--- config.mk ---
export PLATFORM = ihp-sg13g2
export DESIGN_NAME = nec_uart_fmt
export DESIGN_NICKNAME = d
export VERILOG_FILES = /design/src/rtl/nec_uart_fmt.sv
export SDC_FILE = /design/constraint.sdc
export NUM_CORES = 1
export LEC_CHECK = 0
export BUFFER_PORTS_ARGS = -buffer_cell sg13g2_buf_2
export CAP_MARGIN = 20
export CELL_PAD_IN_SITES_DETAIL_PLACEMENT = 0
export CELL_PAD_IN_SITES_GLOBAL_PLACEMENT = 2
export CORE_ASPECT_RATIO = 1.5
export CORE_UTILIZATION = 23
export CTS_BUF_LIST = sg13g2_buf_8 sg13g2_buf_16
export CTS_CLUSTER_SIZE = 6
export DETAILED_ROUTE_END_ITERATION = 10
export PLACE_DENSITY = 0.52
export SYNTH_ARGS = -nofsm -noshare
export SYNTH_HDL_FRONTEND = slang
export SYNTH_SLANG_ARGS = --single-unit
--- constraint.sdc ---
create_clock -name sys_clk -period 3.25 [get_ports sys_clk]
set_clock_uncertainty 0.15 [all_clocks]
set_input_delay 0 -clock sys_clk [delete_from_list [all_inputs] [get_ports sys_clk]]
set_output_delay 0 -clock sys_clk [all_outputs]
set_load 0.05 [all_outputs]
--- src/rtl/nec_uart_fmt.sv ---
// nec_uart_fmt: turns NEC decoder command/repeat events into ASCII lines for a UART.
//   Data event   -> two hex digits of the command byte, CR, LF
//   Repeat event -> 'R', CR, LF
// A small FIFO queues events while a line is still being sent. Events that
// arrive when the FIFO is full are dropped, flagged and counted.
//
// Ports:
//   sys_clk       system clock
//   sys_rst       synchronous active-high reset
//   data_in       decoded command byte, valid while data_in_en is high
//   data_in_en    command-valid level (the rising edge is the event)
//   repeat_in_en  repeat-code level (the rising edge is the event)
//   tx_data       ASCII byte to the transmitter (registered)
//   tx_valid      tx_data valid (registered, held until tx_ready)
//   tx_ready      transmitter accepts tx_data this cycle
//   overflow      one-cycle pulse when an event is dropped
//   drop_cnt      saturating count of dropped events
module nec_uart_fmt #(
  parameter int unsigned FIFO_DEPTH = 4,
  parameter logic        HEX_UPPER  = 1'b1
) (
  input  logic       sys_clk,
  input  logic       sys_rst,
  input  logic [7:0] data_in,
  input  logic       data_in_en,
  input  logic       repeat_in_en,
  output logic [7:0] tx_data,
  output logic       tx_valid,
  input  logic       tx_ready,
  output logic       overflow,
  output logic [7:0] drop_cnt
);

  localparam int unsigned AW = $clog2(FIFO_DEPTH);

  typedef enum logic {S_IDLE, S_SEND} state_t;

  logic       r_de_d, r_re_d;
  logic       w_de_rise, w_re_rise, w_wr_req;
  logic [8:0] w_wr_entry;
  logic [8:0] r_mem [FIFO_DEPTH];
  logic [AW:0] r_wptr, r_rptr;
  logic       w_full, w_empty, w_pop, w_wr, w_drop;
  logic [8:0] w_head;

  state_t     r_state, w_state_nxt;
  logic [8:0] r_cur, w_cur_nxt;
  logic [1:0] r_idx, w_idx_nxt;
  logic [1:0] w_last;
  logic       r_tx_valid, w_tx_valid_nxt;
  logic [7:0] r_tx_data, w_tx_data_nxt;
  logic       r_overflow;
  logic [7:0] r_drop_cnt;

  function automatic logic [7:0] f_hex(input logic [3:0] n);
    if (n < 4'd10) f_hex = 8'h30 + {4'h0, n};
    else           f_hex = (HEX_UPPER ? 8'h41 : 8'h61) + {4'h0, n} - 8'd10;
  endfunction

  // Entry bit 8 = repeat flag, bits 7:0 = command code.
  function automatic logic [7:0] f_char(input logic [8:0] e, input logic [1:0] i);
    logic [7:0] c;
    c = '0;
    if (e[8]) begin
      case (i)
        2'd0:    c = 8'h52;
        2'd1:    c = 8'h0D;
        default: c = 8'h0A;
      endcase
    end else begin
      case (i)
        2'd0:    c = f_hex(e[7:4]);
        2'd1:    c = f_hex(e[3:0]);
        2'd2:    c = 8'h0D;
        default: c = 8'h0A;
      endcase
    end
    return c;
  endfunction

  // Edge detect; a data edge wins over a simultaneous repeat edge.
  assign w_de_rise  = data_in_en & ~r_de_d;
  assign w_re_rise  = repeat_in_en & ~r_re_d;
  assign w_wr_req   = w_de_rise | w_re_rise;
  assign w_wr_entry = w_de_rise ? {1'b0, data_in} : {1'b1, 8'h00};

  assign w_empty = (r_wptr == r_rptr);
  assign w_full  = (r_wptr[AW] != r_rptr[AW]) && (r_wptr[AW-1:0] == r_rptr[AW-1:0]);
  assign w_head  = r_mem[r_rptr[AW-1:0]];
  assign w_pop   = (r_state == S_IDLE) && !w_empty;
  // A pop in the same cycle frees the slot the write lands in.
  assign w_wr    = w_wr_req && (!w_full || w_pop);
  assign w_drop  = w_wr_req && w_full && !w_pop;

  always_ff @(posedge sys_clk) begin
    if (w_wr) r_mem[r_wptr[AW-1:0]] <= w_wr_entry;
  end

  always_ff @(posedge sys_clk) begin
    if (sys_rst) begin
      r_de_d     <= 1'b1;
      r_re_d     <= 1'b1;
      r_wptr     <= '0;
      r_rptr     <= '0;
      r_overflow <= 1'b0;
      r_drop_cnt <= '0;
    end else begin
      r_de_d     <= data_in_en;
      r_re_d     <= repeat_in_en;
      r_overflow <= w_drop;
      if (w_wr)  r_wptr <= r_wptr + 1'b1;
      if (w_pop) r_rptr <= r_rptr + 1'b1;
      if (w_drop && (r_drop_cnt != 8'hFF)) r_drop_cnt <= r_drop_cnt + 8'd1;
    end
  end

  always_ff @(posedge sys_clk) begin
    if (sys_rst) begin
      r_state    <= S_IDLE;
      r_cur      <= '0;
      r_idx      <= '0;
      r_tx_valid <= 1'b0;
      r_tx_data  <= '0;
    end else begin
      r_state    <= w_state_nxt;
      r_cur      <= w_cur_nxt;
      r_idx      <= w_idx_nxt;
      r_tx_valid <= w_tx_valid_nxt;
      r_tx_data  <= w_tx_data_nxt;
    end
  end

  assign w_last = r_cur[8] ? 2'd2 : 2'd3;

  // Outputs are computed one cycle ahead so tx_valid/tx_data come straight from flops.
  always_comb begin
    w_state_nxt    = r_state;
    w_cur_nxt      = r_cur;
    w_idx_nxt      = r_idx;
    w_tx_valid_nxt = r_tx_valid;
    w_tx_data_nxt  = r_tx_data;
    case (r_state)
      S_IDLE: begin
        w_tx_valid_nxt = 1'b0;
        if (w_pop) begin
          w_cur_nxt      = w_head;
          w_idx_nxt      = '0;
          w_state_nxt    = S_SEND;
          w_tx_valid_nxt = 1'b1;
          w_tx_data_nxt  = f_char(w_head, 2'd0);
        end
      end
      S_SEND: begin
        if (tx_ready) begin
          if (r_idx == w_last) begin
            w_state_nxt    = S_IDLE;
            w_tx_valid_nxt = 1'b0;
          end else begin
            w_idx_nxt     = r_idx + 2'd1;
            w_tx_data_nxt = f_char(r_cur, r_idx + 2'd1);
          end
        end
      end
      default: w_state_nxt = S_IDLE;
    endcase
  end

  assign tx_data  = r_tx_data;
  assign tx_valid = r_tx_valid;
  assign overflow = r_overflow;
  assign drop_cnt = r_drop_cnt;

endmodule

==> flow_metrics.env, run 1 <==
export IMPL_grt_pass1_vias=2963
export IMPL_wl_metal2_mm=6.99
export IMPL_cts_htree_levels=4
export IMPL_drt_iter0_markers=59
export IMPL_grt_max_degree=17
export IMPL_clock_sinks=75
export IMPL_cts_tree="built"
export IMPL_crit_path_end_kind="flip-flop"
export IMPL_ctsRootBufferMaster="buf_8"
export IMPL_rows=55
export IMPL_place_gp_congestion=0.464
export IMPL_power_total_uw=3000
export IMPL_drc=0
export IMPL_synthCells=342
export IMPL_grt_pass1_wl_mm=19.4
export IMPL_period_share_pct=59.4
export IMPL_grt_usage_pct=4.09
export IMPL_worst_path_max_fanout=7
export IMPL_antenna_found_initial=0
export IMPL_clkTransAtPathRegs_ns=0.03
export IMPL_diodes=0
export IMPL_cts_resized=0
export IMPL_cp_top_family="buffers and inverters"
export IMPL_powerDensity_mw_per_mm2=352
export IMPL_portBuffers=29
export IMPL_post_route_util_pct=29.3
export IMPL_finalSetupTns_ns=0
export IMPL_grt_overflow=0
export IMPL_syn_to_final_growth_pct=25.3
export IMPL_required_ns=3.27
export IMPL_crit_arrival_ns=1.96
export IMPL_fin_crit_ns=1.93
export IMPL_yosys_register_bits=75
export IMPL_drive_gt1_share_pct=9.98
export IMPL_leakagePower_uw=1.33
export IMPL_die_x_um=175
export IMPL_max_slew_margin_rel_pct=83.2
export IMPL_cts_setup_buffers=0
export IMPL_vdd_ir_drop_worst_mv=3.40
export IMPL_setup_viol=0
export IMPL_final_antenna_net_count=0
export IMPL_critical_path_class="flip-flop to flip-flop"
export IMPL_io_pins=31
export IMPL_clockPowerShare_pct=35.3
export IMPL_drt_pre_antenna_iters=4
export IMPL_holdBufCountCts=13
export IMPL_start_util_pct=23.4
export IMPL_cpMostUsedCell="a21oi_1"
export IMPL_dp_cells=446
export IMPL_route_metal3_wl_mm=5.04
export IMPL_hpwl_mm=9.38
export IMPL_wl_metal4_um=52
export IMPL_cp_slowest_cell="dlygate4sd3_1"
export IMPL_pwr_share_seq_pct=47.9
export IMPL_synth_distinct_cells=34
export IMPL_status="complete, but fails checks"
export IMPL_dieArea_mm2=0.0430
export IMPL_final_cell_mix="dfrbpq_1 (75), tiehi (75), mux2_1 (36)"
export IMPL_syn_area_per_cell_um2=19.8
export IMPL_crit_chain="xnor2_1, nand3b_1, a21oi_1, buf_1, a21oi_1, nor2_1, dlygate4sd3_1"
export IMPL_swShare_pct=21.8
export IMPL_syn_area_mm2=0.00678
export IMPL_viasPerCell=5.54
export IMPL_hold_path_class="input pin to flip-flop"
export IMPL_report_final_slew_viol_count=0
export IMPL_internal_power_uw=2340
export IMPL_drv_fanout=1
export IMPL_cp_start_kind="flip-flop"
export IMPL_coreArea_mm2=0.0290
export IMPL_rsz0062_at_grt="no"
export IMPL_yosysSeqAreaShare_pct=54.2
export IMPL_nNetsFinal=491
export IMPL_timing_fmax_mhz=518
export IMPL_die_height_um=245
export IMPL_path_buf_inv=2
export IMPL_via_count=2665
export IMPL_switching_power_uw=652
export IMPL_cts_max_path_buffers=2
export IMPL_cts_buffers_inserted=17
export IMPL_p_comb_share_pct=16.8
export IMPL_max_slew_worst_pin_slew_ns=0.422
export IMPL_hold_viol=0
export IMPL_violations="max-fanout violations"
export IMPL_taps=0
export IMPL_layout_cells_non_filler=481
export IMPL_drv_cap=0
export IMPL_ys_warn_count=1
export IMPL_clk_latency_ns=0.29
export IMPL_cpPeakStageDelay_ns=0.36
export IMPL_wl_per_cell_um=25.1
export IMPL_routed_wirelength_mm=12.1
cells by family after synthesis:
group	count (synthesis)	share of synthesized area (%)
xor gates and xnor gates	15	3.21
AOI/OAI and AO/OA	58	8.48
other	2	0.214
and+or+nand+nor	114	14.9
muxes	45	14.7
buffers and inverters	33	4.36
DFF	75	54.2
flip-flops by register name (all words and copies together) (netlist names), named ones only:
name / count
tx_data: 7
drop_cnt: 8
overflow: 1
r_cur: 9
r_re_d: 1
r_mem: 36
r_state: 1
r_de_d: 1
r_rptr: 3
tx_valid: 1
r_idx: 2
r_wptr: 3
power groups by stage:
| stage | registers, uW | logic, uW | clock network (uW) |
|---|---|---|---|
| after global routing | 1450 | 561 | 1130 |
| after CTS | 1440 | 513 | 1090 |
| final | 1440 | 503 | 1060 |
| after floorplan | 1470 | 354 | 0 |
| after global placement | 1450 | 500 | 0 |
| after detailed placement | 1450 | 499 | 0 |
metrics by stage:
stage               hold slack, ns  area, um^2  setup slack, ns
CTS                         0.0808        8500             1.30
floorplan                  -0.0412        7320             1.94
global placement           0.00246        7510             1.51
global route                0.0910        8500             1.11
finish                       0.100        8500             1.32
detailed placement         0.00132        7510             1.48
final timing paths:
check,startpoint,end,slack [ns],depth (start not counted)
setup / recovery,r_wptr[1],r_idx[0],1.32,7
hold / removal,repeat_in_en,r_re_d,0.10,3
hold reg to reg,r_mem[2][8],r_mem[2][8],0.14,2
setup reg to reg,r_wptr[1],r_idx[0],1.32,7
worst register-to-register path: stages (launching register included):
cell and delay (ns):
dfrbpq_1 0.23, xnor2_1 0.15, nand3b_1 0.27, a21oi_1 0.29
buf_1 0.21, a21oi_1 0.10, nor2_1 0.06, dlygate4sd3_1 0.36
Yosys cell counts:
cell	number	share of area, %
buf_4	1	0.21
and4_1	1	0.21
nor3_2	1	0.24
buf_8	1	0.35
nand3b_1	4	0.75
nor2_1	20	2.1
tielo	1	0.11
buf_2	10	1.3
a21o_1	4	0.75
or4_1	1	0.21
nand3_1	10	1.3
tiehi	1	0.11
inv_1	13	1.0
nor3_1	2	0.27
mux2_1	36	9.6
dfrbpq_1	75	54
nand2_1	30	3.2
xor2_1	9	1.9
nor4_1	1	0.16
a221oi_1	6	1.3
a21oi_1	30	4.0
nand4_1	7	1.1
buf_1	7	0.75
nor2b_1	10	1.3
or3_1	5	0.94
a22oi_1	1	0.16
or2_1	3	0.40
mux4_1	9	5.1
xnor2_1	6	1.3
or2_2	1	0.16
o21ai_1	17	2.3
nand2b_1	5	0.67
buf_16	1	0.67
and2_1	13	1.7
routing by layer:
layer   vias to the layer above  GRT usage [%]  share of wire [%]
Metal5                        -              0                  0
Metal4                        0              0               0.43
Metal3                       12           6.05                 42
Metal2                     1188           10.8                 58
Metal1                     1465              -                  -
layout make-up:
class / instances / area (um^2)
tie: 76 / 552
clock inverter: 5 / 27.2
multi-input combinational: 232 / 2800
inverter: 13 / 70.8
fill: 1941 / 20500
sequential: 75 / 3670
clock buffer: 17 / 749
timing repair buffer: 63 / 628
Note: power is estimated with default switching activity, not from simulation.
==> run 2, diff against run 1 <==
clock period = 1.8 ns   (was 3.25 ns; I/O delays follow)
==> run 2 against run 1 <==
Net effect:
- the flow still finishes with violations (max-fanout violations)
- die area unchanged
- clock power increased by 80%
- sequential power increased by 81%
- routed wire length increased by 2.6%
- first-iteration DRC count increased by 80%
- critical path depth decreased by 1
- setup slack got worse by 1.1 ns
- via count increased by 0.90%
- critical path type unchanged
- largest cell class unchanged
==> flow_metrics.env, run 2 (same netlist as run 1, synthesis figures left out) <==
export IMPL_via_count=2689
export IMPL_grt_pass1_wl_mm=19.8
export IMPL_setup_viol=0
export IMPL_hold_viol=0
export IMPL_viasPerCell=5.57
export IMPL_drv_cap=0
export IMPL_diodes=0
export IMPL_critical_path_class="flip-flop to flip-flop"
export IMPL_clock_sinks=75
export IMPL_crit_path_end_kind="flip-flop"
export IMPL_cp_slowest_cell="a21oi_1"
export IMPL_grt_overflow=0
export IMPL_cts_buffers_inserted=17
export IMPL_whs_ns=0.0814
export IMPL_cts_htree_levels=4
export IMPL_hold_path_class="input pin to flip-flop"
export IMPL_die_x_um=175
export IMPL_drv_fanout=1
export IMPL_required_ns=1.82
export IMPL_rows=55
export IMPL_pwr_share_seq_pct=48.2
export IMPL_cts_max_path_buffers=2
export IMPL_placed_area_mm2=0.00755
export IMPL_wl_metal4_um=227
export IMPL_coreArea_mm2=0.0290
export IMPL_grt_max_degree=17
export IMPL_final_antenna_net_count=0
export IMPL_vdd_ir_drop_worst_mv=11.5
export IMPL_largest_reg_flops=36
export IMPL_internal_power_uw=4230
export IMPL_ctsRootBufferMaster="buf_8"
export IMPL_crit_arrival_ns=1.61
export IMPL_powerDensity_mw_per_mm2=635
export IMPL_start_util_pct=23.4
export IMPL_crit_chain="xnor2_1, nand3b_1, a21oi_1, buf_1, nor2b_1, nor3_2"
export IMPL_max_slew_worst_pin_slew_ns=0.268
export IMPL_wl_per_cell_um=25.6
export IMPL_syn_to_final_growth_pct=25.6
export IMPL_leakagePower_uw=1.32
export IMPL_nNetsFinal=493
export IMPL_swShare_pct=21.8
export IMPL_dieArea_mm2=0.0430
export IMPL_drt_pre_antenna_iters=4
export IMPL_status="complete, but fails checks"
export IMPL_clockPowerShare_pct=35.3
export IMPL_wl_metal2_mm=7.04
export IMPL_fillers=1945
export IMPL_route_metal3_wl_mm=5.12
export IMPL_final_cell_mix="dfrbpq_1 (75), tiehi (75), mux2_1 (36)"
export IMPL_report_final_slew_viol_count=0
export IMPL_cp_start_kind="flip-flop"
export IMPL_finalSetupTns_ns=0
export IMPL_io_pins=31
export IMPL_clk_latency_ns=0.29
export IMPL_grt_pass1_vias=2916
export IMPL_p_comb_share_pct=16.4
export IMPL_cpPeakStageDelay_ns=0.28
export IMPL_rsz0062_at_grt="no"
export IMPL_timing_fmax_mhz=631
export IMPL_switching_power_uw=1180
export IMPL_antenna_found_initial=0
export IMPL_place_gp_congestion=0.465
export IMPL_period_share_pct=88.1
export IMPL_routed_wirelength_mm=12.4
export IMPL_clkTransAtPathRegs_ns=0.03
export IMPL_drc=0
export IMPL_stdcell_area_mm2=0.00852
export IMPL_hpwl_mm=9.58
export IMPL_fin_crit_ns=1.59
export IMPL_portBuffers=29
export IMPL_drive_gt1_share_pct=10.8
export IMPL_drt_iter0_markers=106
export IMPL_taps=0
export IMPL_worst_path_max_fanout=7
export IMPL_grt_usage_pct=4.17
export IMPL_violations="max-fanout violations"
export IMPL_die_height_um=245
export IMPL_cts_tree="built"
export IMPL_max_slew_margin_rel_pct=89.3
[run 2: routing by layer]
metal	GRT usage, %	part of all wire, %	up-vias
Metal3	6.13	41	22
Metal4	0	1.8	0
Metal5	0	0	-
Metal2	11.1	57	1202
Metal1	-	-	1465
[run 2: path summary, 6_finish.rpt]
check / from / to / slack (ns) / depth (start not counted)
setup / recovery: r_wptr[1] / tx_data[0] / 0.21 / 6
hold / removal: sys_rst / tx_data[6] / 0.08 / 3
setup reg to reg: r_wptr[1] / tx_data[0] / 0.21 / 6
hold reg to reg: tx_data[6] / tx_data[6] / 0.14 / 2
[run 2: worst max-delay path, delay by kind of cell (launching register included)]
kind | cells | cell delay, ns
simple gates | 3 | 0.45
compound gates | 1 | 0.28
xor+xnor | 1 | 0.14
flops | 1 | 0.24
buf+inv | 1 | 0.21
[run 2: area by class of cell]
cell class / count / area, um^2 / area share [%]
multi-input cells: 232 / 2800 / 32.8
tie cells: 76 / 552 / 6.47
clock inverters: 5 / 27.2 / 0.319
inverters: 13 / 70.8 / 0.830
clock buffers: 17 / 749 / 8.79
repair buffers: 65 / 651 / 7.64
flip-flops and latches: 75 / 3670 / 43.1
[run 2: power by group through the flow]
stage                     Clock (uW)  Combinational [uW]  Sequential, uW
after global placement             0                 893            2640
final                           1910                 890            2610
after floorplan                    0                 639            2660
after global routing            2040                 986            2630
after detailed placement           0                 886            2640
after CTS                       1970                 906            2620
[run 2: through the flow]
stage / setup WS (ns) / total power, uW / utilization [%] / std cells
after floorplan: 0.486 / 3300 / - / 416
after global placement: 0.198 / 3530 / 26.0 / 449
after detailed placement: 0.219 / 3520 / 26.0 / 449
after CTS: 0.205 / 5490 / 29.4 / 483
after global routing: 0.0574 / 5650 / 29.4 / 483
final: 0.214 / 5410 / 29.4 / 483
[run 2: repair_timing]
action | in CTS | in global routing
hold buffers | 12 | 0
resized for setup | 0 | 0
endpoints found under the hold margin | 53 | 0
setup buffers | 0 | 0
